File: config.mk
export PLATFORM = ihp-sg13g2
export DESIGN_NAME = tcam_match_reader_flat
export DESIGN_NICKNAME = d
export VERILOG_FILES = /design/src/rtl/tcam_pkg.sv /design/src/rtl/tcam_match_reader_if.sv /design/src/rtl/tcam_lsb_encoder.sv /design/src/rtl/tcam_match_reader.sv /design/src/flat_wrapper.sv
export SDC_FILE = /design/constraint.sdc
export NUM_CORES = 1
export LEC_CHECK = 0
export CORE_UTILIZATION = 30
export DETAILED_ROUTE_END_ITERATION = 12
export DONT_BUFFER_PORTS = 1
export PLACE_DENSITY = 0.53
export SYNTH_ARGS = -nofsm -noshare
export SYNTH_HDL_FRONTEND = slang
export SYNTH_SLANG_ARGS = --single-unit
File: constraint.sdc
create_clock -name clk -period 1.9 [get_ports clk]
set_input_delay 0.19 -clock clk [delete_from_list [all_inputs] [get_ports clk]]
set_output_delay 0.19 -clock clk [all_outputs]
set_load 0.02 [all_outputs]
File: src/rtl/tcam_pkg.sv
// rtl/tcam_pkg.sv - shared TCAM sizing and match-reader state type
package tcam_pkg;

  localparam int TCAM_ENTRIES = 16;
  localparam int TCAM_IDX_W   = 4;

  typedef enum logic [1:0] {
    IDLE = 2'd0,
    SCAN = 2'd1,
    DONE = 2'd2
  } tcam_rd_state_t;

endpackage

File: src/rtl/tcam_match_reader_if.sv
// rtl/tcam_match_reader_if.sv - search-capture and index-stream bundle; hit_count only with TCAM_MATCH_COUNT_EN
interface tcam_match_reader_if #(
  parameter int ENTRIES = tcam_pkg::TCAM_ENTRIES,
  parameter int IDX_W   = tcam_pkg::TCAM_IDX_W
);

  logic               start;
  logic [ENTRIES-1:0] hits;
  logic               busy;
  logic               index_valid;
  logic [IDX_W-1:0]   index;
  logic               index_ready;
  logic               done;
  logic               no_match;
`ifdef TCAM_MATCH_COUNT_EN
  logic [IDX_W:0]     hit_count;
`endif

  modport master (
    input  start, hits, index_ready,
`ifdef TCAM_MATCH_COUNT_EN
    output hit_count,
`endif
    output busy, index_valid, index, done, no_match
  );

  modport slave (
    output start, hits, index_ready,
`ifdef TCAM_MATCH_COUNT_EN
    input  hit_count,
`endif
    input  busy, index_valid, index, done, no_match
  );

endinterface

File: src/rtl/tcam_lsb_encoder.sv
// rtl/tcam_lsb_encoder.sv - combinational lowest-set-bit finder, shared with the CAM single-hit priority path
module tcam_lsb_encoder #(
  parameter int WIDTH = 16,
  parameter int IDX_W = 4
) (
  input  logic [WIDTH-1:0] vec,
  output logic [IDX_W-1:0] index,
  output logic             any
);

  // Scanning downward lets the lowest set bit be the last assignment to win.
  always_comb begin
    index = '0;
    any   = 1'b0;
    for (int i = WIDTH - 1; i >= 0; i--) begin
      if (vec[i]) begin
        index = IDX_W'(i);
        any   = 1'b1;
      end
    end
  end

endmodule

File: src/rtl/tcam_match_reader.sv
// rtl/tcam_match_reader.sv - captures one CAM hits vector and streams matched indices lowest first
// Optional hit_count popcount output is enabled by defining TCAM_MATCH_COUNT_EN.
module tcam_match_reader
  import tcam_pkg::*;
#(
  parameter int ENTRIES = TCAM_ENTRIES,
  parameter int IDX_W   = TCAM_IDX_W
) (
  input  logic                clk,
  input  logic                reset,
  tcam_match_reader_if.master bus
);

  tcam_rd_state_t     state;
  tcam_rd_state_t     state_next;
  logic [ENTRIES-1:0] pending;
  logic [ENTRIES-1:0] pending_cleared;
  logic [IDX_W-1:0]   lsb_index;
  logic               lsb_any;
  logic               no_match_q;
  logic               accept;
  logic               handshake;

  tcam_lsb_encoder #(
    .WIDTH (ENTRIES),
    .IDX_W (IDX_W)
  ) u_lsb_encoder (
    .vec   (pending),
    .index (lsb_index),
    .any   (lsb_any)
  );

  assign accept          = (state == IDLE) && bus.start;
  assign handshake       = (state == SCAN) && lsb_any && bus.index_ready;
  assign pending_cleared = pending & ~(ENTRIES'(1) << lsb_index);

  always_ff @(posedge clk) begin
    if (reset) begin
      state <= IDLE;
    end else begin
      state <= state_next;
    end
  end

  always_comb begin
    state_next = state;
    case (state)
      IDLE: begin
        if (bus.start) begin
          state_next = (|bus.hits) ? SCAN : DONE;
        end
      end
      SCAN: begin
        if (handshake && (pending_cleared == '0)) begin
          state_next = DONE;
        end
      end
      DONE:    state_next = IDLE;
      default: state_next = IDLE;
    endcase
  end

  // Only the captured copy drives the stream; hits is ignored until the next accepted start.
  always_ff @(posedge clk) begin
    if (reset) begin
      pending    <= '0;
      no_match_q <= 1'b0;
    end else if (accept) begin
      pending    <= bus.hits;
      no_match_q <= ~(|bus.hits);
    end else if (handshake) begin
      pending    <= pending_cleared;
    end
  end

`ifdef TCAM_MATCH_COUNT_EN
  logic [IDX_W:0] hit_count_q;
  logic [IDX_W:0] hits_popcount;

  always_comb begin
    hits_popcount = '0;
    for (int i = 0; i < ENTRIES; i++) begin
      hits_popcount = hits_popcount + {{IDX_W{1'b0}}, bus.hits[i]};
    end
  end

  always_ff @(posedge clk) begin
    if (reset) begin
      hit_count_q <= '0;
    end else if (accept) begin
      hit_count_q <= hits_popcount;
    end
  end

  assign bus.hit_count = hit_count_q;
`endif

  always_comb begin
    bus.busy        = (state != IDLE);
    bus.index_valid = (state == SCAN) && lsb_any;
    bus.index       = lsb_index;
    bus.done        = (state == DONE);
    bus.no_match    = (state == DONE) && no_match_q;
  end

endmodule

File: src/flat_wrapper.sv
// flat-port wrapper written by rule: the top's interface ports become plain ports
module tcam_match_reader_flat import tcam_pkg::*;
#(
  parameter int ENTRIES = TCAM_ENTRIES,
  parameter int IDX_W   = TCAM_IDX_W
)
  (clk, reset, bus_start, bus_hits, bus_index_ready, bus_busy, bus_index_valid, bus_index, bus_done, bus_no_match);
  tcam_match_reader_if #(.ENTRIES(ENTRIES), .IDX_W(IDX_W)) bus_i ();
  input  logic clk;
  input  logic reset;
  input wire logic [$bits(bus_i.start)-1:0] bus_start;
  input wire logic [$bits(bus_i.hits)-1:0] bus_hits;
  input wire logic [$bits(bus_i.index_ready)-1:0] bus_index_ready;
  output wire logic [$bits(bus_i.busy)-1:0] bus_busy;
  output wire logic [$bits(bus_i.index_valid)-1:0] bus_index_valid;
  output wire logic [$bits(bus_i.index)-1:0] bus_index;
  output wire logic [$bits(bus_i.done)-1:0] bus_done;
  output wire logic [$bits(bus_i.no_match)-1:0] bus_no_match;
  assign bus_i.start = bus_start;
  assign bus_i.hits = bus_hits;
  assign bus_i.index_ready = bus_index_ready;
  assign bus_busy = bus_i.busy;
  assign bus_index_valid = bus_i.index_valid;
  assign bus_index = bus_i.index;
  assign bus_done = bus_i.done;
  assign bus_no_match = bus_i.no_match;
  tcam_match_reader #(.ENTRIES(ENTRIES), .IDX_W(IDX_W)) u_core (.clk(clk), .reset(reset), .bus(bus_i));
endmodule
==> results of run 1 <==
-- flip-flops by register name, indices dropped and copies added, names as in the netlist --
signal	flops
u_core.pending	16
u_core.state	2
u_core.no_match_q	1
-- worst reg2reg max path, stage by stage, from the launching register on --
cell and delay (ps):
dfrbpq_1 220, buf_1 150, or4_1 210, a21o_1 130
a22oi_1 100, buf_1 170, nand2_1 90, o21ai_1 170
nand3_1 140, or3_1 190, a21oi_2 60
-- worst max path at each step --
stage | end | slack (ps) | cells past startpoint
global route | u_core.state[0] | 40 | 9
CTS | u_core.state[0] | 100 | 10
floorplan | u_core.state[1] | 340 | 10
detailed placement | u_core.state[0] | 120 | 10
finish | u_core.state[1] | 160 | 10
global placement | u_core.state[1] | 90 | 10
-- placed cells by master, fill, tap and decap left out, types with 2 or more instances in the layout --
master / instances
a21o_1: 6
a21oi_1: 29
a221oi_1: 6
a22oi_1: 8
and2_1: 4
buf_1: 18
buf_4: 5
dfrbpq_1: 19
inv_1: 8
nand2_1: 17
nand2b_1: 7
nand3_1: 4
nand4_1: 2
nor2_1: 21
nor2b_1: 6
nor3_1: 10
nor4_1: 8
o21ai_1: 22
or2_1: 6
or2_2: 5
or3_1: 2
or3_2: 3
or4_2: 2
tiehi: 19
-- what timing repair did --
item                       4_1_cts  5_1_grt
setup endpoints to repair        0        2
setup buffers                    0        3
gates resized for setup          0        1
-- cells by family after synthesis --
family | Yosys count | synth area share
other | 1 | 0.00259
AOI/OAI and AO/OA | 72 | 0.260
buffers and inverters | 17 | 0.0629
and+or+nand+nor | 102 | 0.335
DFF | 19 | 0.333
muxes | 1 | 0.00713
-- cell usage after synthesis (all sizes together), types with 2 or more instances --
cell type  instances  area [um^2]
buf                7          102
a21o               6         76.2
nand2b             7         63.5
nand2             18          134
inv                8         45.4
or3                5         68.9
nor3              10         90.7
or4                3         47.2
nor2b              6         54.4
dfrbpq            19          931
a22oi              8         86.8
nor4               9         98.0
or2               11          109
a221oi             6         87.1
nand3              4         36.3
o21ai             22          200
nand4              2         21.8
nor2              22          163
a21oi             30          278
and2               4         36.3
-- through the flow --
stage / util / instances / total power, mW
after floorplan: - / 230 / 0.895
after global placement: 0.321 / 237 / 0.989
after detailed placement: 0.321 / 237 / 0.983
after CTS: 0.330 / 243 / 1.18
after global routing: 0.334 / 246 / 1.26
final: 0.334 / 246 / 1.19
-- metal layers --
metal,up-vias,global-route usage,routed length [um]
Metal1,831,-,-
Metal2,787,0.140,3440
Metal3,33,0.0907,3240
Metal4,0,0,171
Metal5,-,0,0
-- layout make-up --
class                   instances  area, um^2  share of cell area
clock buffers                   5        72.6              0.0240
repair buffers                 19         140              0.0462
multi-input cells             175        1690               0.560
flip-flops and latches         19         931               0.308
clock inverters                 1        5.44             0.00180
tie cells                      19         138              0.0456
inverters                       8        45.4              0.0150
-- power by group through the flow --
stage	Combinational (mW)	Sequential (mW)	Clock, mW
finish	0.386	0.611	0.194
detailed placement	0.368	0.615	0
global route	0.426	0.614	0.219
floorplan	0.293	0.603	0
CTS	0.369	0.609	0.202
global placement	0.374	0.615	0
==> flow_summary_export.csv, run 1 <==
group,metric,value,unit
setup_path,rr_startpoint,"u_core.pending[10]",
timing,worstMarginPinSlew,288,ps
global_route,grt_pass1_vias,1653,
place,place_ws,117,ps
setup_path,crit_path_cell_trace,"buf_1, or4_1, a21o_1, a22oi_1, buf_1, nand2_1, o21ai_1, nand3_1, or3_1, a21oi_2",
clock_network,clk_latency,190,ps
global_route,grt_start_max_net_pins,21,
hold_path,hp-class,"in2reg",
clock_network,cts_root_buffer,"buf_4",
floorplanning,well_tap_count,0,
floorplanning,die_w,132,um
timing,drv_slew,0,
setup_path,r2r_slack,160,ps
drt,route.detailed.wl_per_inst,27.8,um
timing,drv_fanout,0,
setup_path,crit_family,"simple AND/OR/NAND/NOR gates",
yosys,synth_cell_type_count,35,
clock_network,cts.clk_slew.worst_paths,50,ps
cells_and_area,final_cell_area,0.00303,mm^2
timing,setup_violations,0,
setup_path,r2r.worst_path.cells,10,
yosys,synthCells,212,
clock_network,numCtsBuffers,5,
floorplanning,die_h,132,um
clock_network,cts_tree,"built",
timing,min_period,1740,ps
global_route,grt_use_total,0.0562,
cells_and_area,insertedDiodeCount,0,
timing,hold_ws,45.8,ps
drt,drt_pre_antenna_iters,4,
cells_and_area,syn_to_final_growth,8.17,%
timing,setup_tns,0,ps
place,post_dp_cell_area,0.00291,mm^2
drt,drtAntennaViolNets,0,
timing,rsz0062_at_grt,"no",
setup_path,reg2reg_to,"u_core.state[1]",
place,place.gp.congestion,0.517,
floorplanning,core,0.00907,mm^2
setup_path,arrival,1810,ps
setup_path,path_common_cell,"buf_1",
drt,wirelength,6850,um
clock_network,htreeDepth,2,
yosys,synth_seq_cells,19,
cells_and_area,fillers,628,
floorplanning,io_pins,28,
drt,num_vias,1651,
yosys,ys.flop_type,"dfrbpq_1",
timing,timing.fmax,574,MHz
hold_path,whs_endpoint,"u_core.pending[9]",
yosys,synth_area_per_cell,13.2,um^2
timing,finalHoldViolCount,0,
power,leakage,382,nW
timing,fin_crit_sh,0.917,
hold_path,whs_path_depth,1,
cells_and_area,nets,267,
drt,drt_iter0_drc,113,
clock_network,cts_sinks,19,
setup_path,path_class,"reg2reg",
timing,maxSlewHeadroom,0.885,
setup_path,startpoint,"u_core.pending[10]",
setup_path,worst_setup_path_start_kind,"flop",
drt,drc,0,
global_route,grt-ovfl-total,0,
cells_and_area,drive_above_1_share,0.0894,
global_route,antenna_found_initial,0,
power,comb_power_share,0.324,
clock_network,cts_buffer_depth,2,
setup_path,endpoint_kind,"flop",
power,share_seq_of_total_power,0.513,
power,intPower,0.825,mW
yosys,syn_area,0.00280,mm^2
power,netSwitchingPower,0.365,mW
clock_network,holdBufCountCts,0,
drt,via_per_inst,6.71,
yosys,ys_seq_area_frac,0.333,
timing,skew,7.05,ps
setup_path,slowest_delay,220,ps
floorplanning,start_util,0.308,
timing,worst_slack,157,ps
power,swShare,0.307,
global_route,grt_pass1_wl,10800,um
place,hpwl,5450,um
run_status,status,"finished clean",
floorplanning,dieArea,0.0173,mm^2
setup_path,path_max_fanout,6,
setup_path,crit_required,1970,ps
power,peakVddDrop,2830,uV
hold_path,min-delay-start,"reset",
run,max_cap_viol_count,0,
setup_path,critPathBufInv,2,
yosys,ys_warn_count,1,
power,powerDensity,393,mW/mm^2
place,io_buffers,0,
floorplanning,std_cell_rows,25,
power,clkPwrFrac,0.163,
setup_path,cp_slowest_cell,"dfrbpq_1",
(Power assumes the default switching activity.)
==> run 2, diff against run 1 <==
Settings changed: ABC_AREA set to 1.
==> run 2 against run 1 <==
Compared with the run above: cell area shrank 9.4%; core utilization grew 1.8 points; global-route usage shrank 0.32 points; non-clock buffer count shrank 6; cell count shrank 5.7%; critical path depth grew 12; critical path type unchanged; sequential power shrank 2%; clock-buffer cell count is the same; first-iteration DRC count shrank 41%.
==> flow_summary_export.csv, run 2 <==
group,metric,value,unit
global_route,grt_pass1_vias,1449,
clock_network,cts_buffer_depth,2,
yosys,synth_compound_area_frac,0.188,
setup_path,endpoint_kind,"flop",
global_route,grt_pass1_wl,9050,um
yosys,yosys-top-cells-area,"dfrbpq_1, nand2_1, a21oi_1",
cells_and_area,fillers,552,
drt,wl_metal2,3070,um
yosys,ys.flop_type,"dfrbpq_1",
clock_network,cts_sinks,19,
yosys,synthDominantCellAreaShare,0.380,
yosys,synth_area_per_cell,12.2,um^2
clock_network,clk_latency,200,ps
yosys,synthMuxAreaShare,0,
yosys,yosys.area.top_type,"dfrbpq_1",
clock_network,cts_root_buffer,"buf_4",
yosys,synth-xor-area-share,0,
timing,timing.fmax,591,MHz
power,powerDensity,400,mW/mm^2
power,p_total,1.10,mW
floorplanning,die_h,125,um
clock_network,numCtsBuffers,5,
yosys,ys_top_cells_by_count,"nand2_1, a21oi_1, inv_1",
drt,metal4_length,164,um
cells_and_area,final_common_cell,"nand2_1",
cells_and_area,multi_input_area,0.00133,mm^2
drt,routed-wl-metal3,2530,um
drt,route.detailed.wl_per_inst,24.9,um
timing,fin_crit_sh,0.891,
yosys,synth_seq_cells,19,
floorplanning,io_pins,28,
setup_path,reg2reg_to,"u_core.state[0]",
clock_network,htreeDepth,2,
run_status,status,"finished clean",
setup_path,arrival,1770,ps
setup_path,path_common_cell,"nand2_1",
yosys,syn_area,0.00245,mm^2
yosys,ys_seq_area_frac,0.380,
drt,num_vias,1428,
run,max_cap_viol_count,0,
floorplanning,die_w,125,um
cells_and_area,drive_above_1_share,0.0948,
hold_path,hp-class,"in2reg",
hold_path,min-delay-start,"reset",
cells_and_area,regArea,931,um^2
yosys,ys_warn_count,1,
cells_and_area,nets,253,
yosys,synth_simple_gate_area_frac,0.343,
setup_path,r2r_slack,210,ps
timing,worstMarginPinSlew,276,ps
cells_and_area,reg.largest.list,"u_core.pending (16), u_core.state (2), u_core.no_match_q (1)",
yosys,synthCells,201,
cells_and_area,regMostFlops,"u_core.pending",
yosys,yosysMostFrequentCell,"nand2_1",
cells_and_area,final_cell_mix,"nand2_1, inv_1, a21oi_1",
timing,hold_ws,35.7,ps
global_route,grt-ovfl-total,0,
floorplanning,start_util,0.314,
clock_network,cts_tree,"built",
drt,drt_iter0_drc,67,
setup_path,rr_startpoint,"u_core.pending[14]",
timing,skew,14.0,ps
drt,via_per_inst,6.16,
place,hpwl,4700,um
hold_path,whs_endpoint,"u_core.pending[11]",
setup_path,path_class,"reg2reg",
floorplanning,core,0.00780,mm^2
setup_path,path_max_fanout,5,
place,place.gp.congestion,0.478,
setup_path,slowest_delay,200,ps
global_route,antenna_found_initial,0,
timing,maxSlewHeadroom,0.890,
global_route,grt_use_total,0.0531,
hold_path,whs_path_depth,1,
floorplanning,std_cell_rows,23,
power,leakage,316,nW
timing,min_period,1690,ps
drt,drc,0,
power,peakVddDrop,1810,uV
yosys,synth_cell_type_count,22,
cells_and_area,largest_reg_flops,16,
drt,wirelength,5780,um
timing,finalHoldViolCount,0,
yosys,synth_comb_area_leader,"simple AND/OR/NAND/NOR gates",
timing,setup_violations,0,
drt,drtAntennaViolNets,0,
cells_and_area,insertedDiodeCount,0,
setup_path,crit_required,1980,ps
timing,drv_slew,0,
drt,drt_pre_antenna_iters,4,
place,io_buffers,0,
setup_path,crit_path_cell_trace,"inv_2, nand2_1, nand2_1, nand2_1, nand2_1, nand2_1, nand2_1, nand2_1, nand2_1, nand2_1, nand2_1, nand2_1, nand2_1, nand2_2, a21oi_2, nand4_1, nand2_1, nand2_1, nor2_1, nand3_1, nand2_1, a21oi_1",
floorplanning,dieArea,0.0157,mm^2
setup_path,r2r.worst_path.cells,22,
timing,drv_fanout,0,
setup_path,worst_setup_path_start_kind,"flop",
clock_network,cts.clk_slew.worst_paths,50,ps
floorplanning,well_tap_count,0,
setup_path,cp_slowest_cell,"dfrbpq_1",
cells_and_area,syn_to_final_growth,11.8,%
global_route,grt_start_max_net_pins,19,
## run 2: changes by cell type after synthesis, sizes merged, moves of 9 or more
cell / delta
or2: -11
nand2: +26
inv: +20
nor3: -9
o21ai: -19
nand3: +14
## run 2: report_power, final
group / switching, mW / total (mW) / internal (mW)
combinational: 0.203 / 0.294 / 0.0905
clock: 0.104 / 0.202 / 0.0986
sequential: 0.0199 / 0.599 / 0.580
## run 2: final cells by class
class | instances | share of cell area
Tie cell | 19 | 0.0503
Multi-Input combinational cell | 147 | 0.484
Clock buffer | 5 | 0.0265
Sequential cell | 19 | 0.340
Timing Repair Buffer | 13 | 0.0371
Inverter | 28 | 0.0609
Clock inverter | 1 | 0.00199
## run 2: what timing repair did
action,4_1_cts,5_1_grt
setup buffers,0,1
setup endpoints to repair,0,2
hold buffers,0,0
resized for setup,0,4
## run 2: stage by stage
step                setup slack, ps  std cells  TNS [ps]  area [um^2]  utilization
floorplan                       390        219         0         2580            -
CTS                             175        231         0         2710        0.347
global placement                150        225         0         2630        0.337
detailed placement              187        225         0         2630        0.337
global route                  -2.46        232     -2.46         2740        0.351
finish                          207        232         0         2740        0.351
## run 2: kinds of logic (layout without fill, tap and decap cells)
group | count (synthesis) | after routing
AO/OA/AOI/OAI | 46 | 46
AND/OR/NAND/NOR | 101 | 101
buffers and inverters | 34 | 47
flip-flops | 19 | 19
other | 1 | 19
## run 2: worst max-delay path by stage
stage	endpoint	start	slack [ps]	cells after the start
finish	u_core.state[0]	u_core.pending[14]	210	22
global route	u_core.state[0]	u_core.pending[14]	-2	22
CTS	u_core.state[0]	u_core.pending[4]	170	12
detailed placement	u_core.state[0]	u_core.pending[4]	190	12
global placement	u_core.state[0]	u_core.pending[4]	150	12
floorplan	u_core.state[0]	u_core.pending[13]	390	16
## run 2: critical path, delay by kind of cell (launching register included)
family	cells	cell delay, ps
AND/OR/NAND/NOR	19	1160
flip-flops	1	200
AO/OA/AOI/OAI	2	190
buffers and inverters	1	40
## run 2: per-layer routing
| metal | vias up | share of wire | GRT usage |
|---|---|---|---|
| Metal5 | - | 0.0021 | 0 |
| Metal4 | 2 | 0.028 | 0 |
| Metal3 | 30 | 0.44 | 0.0826 |
| Metal2 | 655 | 0.53 | 0.136 |
| Metal1 | 741 | - | - |
==> run 3, diff against run 2 <==
Settings changed: CAP_MARGIN set to 25, CTS_BUF_LIST set to sg13g2_buf_8.
==> run 3 against run 2 <==
Compared with the run above: global-route usage hardly changed; die area did not move; cell count did not move; clock-buffer cell count unchanged; register-to-register slack worse by 30 ps; fmax shrank 1.5%; non-clock buffer count unchanged; flip-flop and latch count unchanged; sequential power hardly changed; first-iteration DRC count increased by 36%; total power grew 11%; clock power is 54% higher; critical path type unchanged; largest power group unchanged.
==> flow_summary_export.csv, run 3 (synthesis results as in run 2) <==
group,metric,value,unit
run_status,status,"finished clean",
floorplanning,dieArea,0.0157,mm^2
drt,drt_iter0_drc,91,
timing,worstMarginPinSlew,290,ps
place,place.gp.congestion,0.478,
place,place_ws,187,ps
cells_and_area,regMostFlops,"u_core.pending",
timing,finalHoldViolCount,0,
setup_path,r2r.worst_path.cells,24,
global_route,grt_pass1_wl,9010,um
place,hpwl,4700,um
drt,drc,0,
hold_path,min-delay-start,"reset",
hold_path,hp-class,"in2reg",
global_route,grt_use_total,0.0527,
cells_and_area,final_common_cell,"nand2_1",
global_route,grt_pass1_vias,1438,
floorplanning,die_w,125,um
cells_and_area,syn_to_final_growth,14.1,%
power,intPower,0.869,mW
hold_path,whs_endpoint,"u_core.pending[11]",
setup_path,reg2reg_to,"u_core.state[0]",
drt,wl_metal2,3060,um
setup_path,crit_path_cell_trace,"inv_2, nand2_1, nand2_1, nand2_1, nand2_1, nand2_1, nand2_1, nand2_1, nand2_1, nand2_1, nand2_1, nand2_1, nand2_1, nand3_1, nor2_2, nand2_2, nand2_1, nand2_1, nor2_1, nand2_1, nor2_1, nand3_1, nand2_1, a21oi_1",
setup_path,path_common_cell,"nand2_1",
power,powerDensity,433,mW/mm^2
cells_and_area,reg.largest.list,"u_core.pending (16), u_core.state (2), u_core.no_match_q (1)",
clock_network,cts_tree,"built",
setup_path,rr_startpoint,"u_core.pending[14]",
run,max_cap_viol_count,0,
floorplanning,well_tap_count,0,
setup_path,crit_required,1920,ps
timing,maxSlewHeadroom,0.884,
setup_path,cp_slowest_cell,"dfrbpq_2",
floorplanning,core,0.00780,mm^2
power,peakVddDrop,2340,uV
clock_network,cts_buffer_depth,2,
timing,timing.fmax,582,MHz
timing,setup_violations,0,
setup_path,worst_setup_path_start_kind,"flop",
cells_and_area,drive_above_1_share,0.112,
cells_and_area,insertedDiodeCount,0,
floorplanning,io_pins,28,
timing,drv_fanout,0,
setup_path,slowest_delay,190,ps
clock_network,holdBufCountCts,0,
clock_network,clk_latency,140,ps
cells_and_area,nets,253,
drt,routed-wl-metal3,2530,um
timing,min_period,1720,ps
drt,route.detailed.wl_per_inst,24.9,um
timing,skew,5.10,ps
drt,num_vias,1406,
power,clkPwrFrac,0.257,
global_route,antenna_found_initial,0,
setup_path,endpoint_kind,"flop",
setup_path,arrival,1740,ps
drt,metal4_length,198,um
power,swShare,0.282,
drt,via_per_inst,6.06,
setup_path,path_class,"reg2reg",
clock_network,cts_sinks,19,
floorplanning,std_cell_rows,23,
timing,setup_tns,0,ps
power,leakage,314,nW
timing,worst_slack,181,ps
power,comb_power_share,0.246,
floorplanning,start_util,0.314,
setup_path,path_max_fanout,3,
timing,rsz0062_at_grt,"no",
cells_and_area,largest_reg_flops,16,
drt,drtAntennaViolNets,0,
drt,drt_pre_antenna_iters,4,
timing,drv_slew,0,
place,io_buffers,0,
cells_and_area,fillers,550,
global_route,grt-ovfl-total,0,
timing,hold_ws,96.2,ps
setup_path,r2r_slack,180,ps
global_route,grt_start_max_net_pins,19,
clock_network,numCtsBuffers,5,
timing,fin_crit_sh,0.905,
power,share_seq_of_total_power,0.497,
clock_network,cts.clk_slew.worst_paths,30,ps
drt,wirelength,5780,um
floorplanning,die_h,125,um
clock_network,htreeDepth,2,
cells_and_area,final_cell_mix,"nand2_1, inv_1, a21oi_1",
clock_network,cts_root_buffer,"buf_8",
power,netSwitchingPower,0.342,mW
hold_path,whs_path_depth,1,
## run 3: cell types whose count changed in the layout (fill, tap and decap cells not counted), moves of 2 or more
cell      change
dfrbpq_2      +2
dfrbpq_1      -2
buf_4         -5
buf_8         +5
## run 3: power by group through the flow
stage	logic, mW	registers [mW]	clock network (mW)
floorplan	0.213	0.600	0
global placement	0.289	0.606	0
detailed placement	0.286	0.606	0
CTS	0.288	0.601	0.319
global route	0.335	0.605	0.334
finish	0.298	0.602	0.312
## run 3: timing repair
item / in CTS / in global routing
endpoints found under the hold margin: 0 / 0
setup endpoints to repair: 0 / 2
resized for setup: 0 / 8
setup buffers: 0 / 1
## run 3: worst max-delay path by stage
stage                                  start         endpoint  slack (ps)  depth (start not counted)
after detailed placement   u_core.pending[4]  u_core.state[0]         190                         12
after global routing      u_core.pending[14]  u_core.state[0]           3                         24
after floorplan           u_core.pending[13]  u_core.state[0]         390                         16
after global placement     u_core.pending[4]  u_core.state[0]         150                         12
final                     u_core.pending[14]  u_core.state[0]         180                         24
after CTS                 u_core.pending[13]  u_core.state[0]         160                         16
## run 3: stage by stage
stage,utilization,cells,total power [mW],area [um^2]
after CTS,0.353,231,1.21,2760
final,0.359,232,1.21,2800
after detailed placement,0.337,225,0.892,2630
after floorplan,-,219,0.813,2580
after global placement,0.337,225,0.895,2630
after global routing,0.359,232,1.27,2800
## run 3: critical path: cells and delay by family (launching register included)
family                 cells  cell delay (ps)
AOI/OAI and AO/OA          1               50
DFF                        1              190
and+or+nand+nor           22             1340
buffers and inverters      1               30
## run 3: layout make-up
cell class / instances / area (um^2) / area share
multi-input cells: 147 / 1340 / 0.477
repair buffers: 13 / 102 / 0.0363
flip-flops and latches: 19 / 934 / 0.334
tie cells: 19 / 138 / 0.0493
inverters: 28 / 167 / 0.0596
clock buffers: 5 / 118 / 0.0421
clock inverters: 1 / 5.44 / 0.00194
## run 3: metal layers
metal | share of wire | vias up | global-route usage
Metal1 | - | 738 | -
Metal2 | 0.53 | 638 | 0.136
Metal3 | 0.44 | 30 | 0.0814
Metal4 | 0.034 | 0 | 0
Metal5 | 0 | - | 0
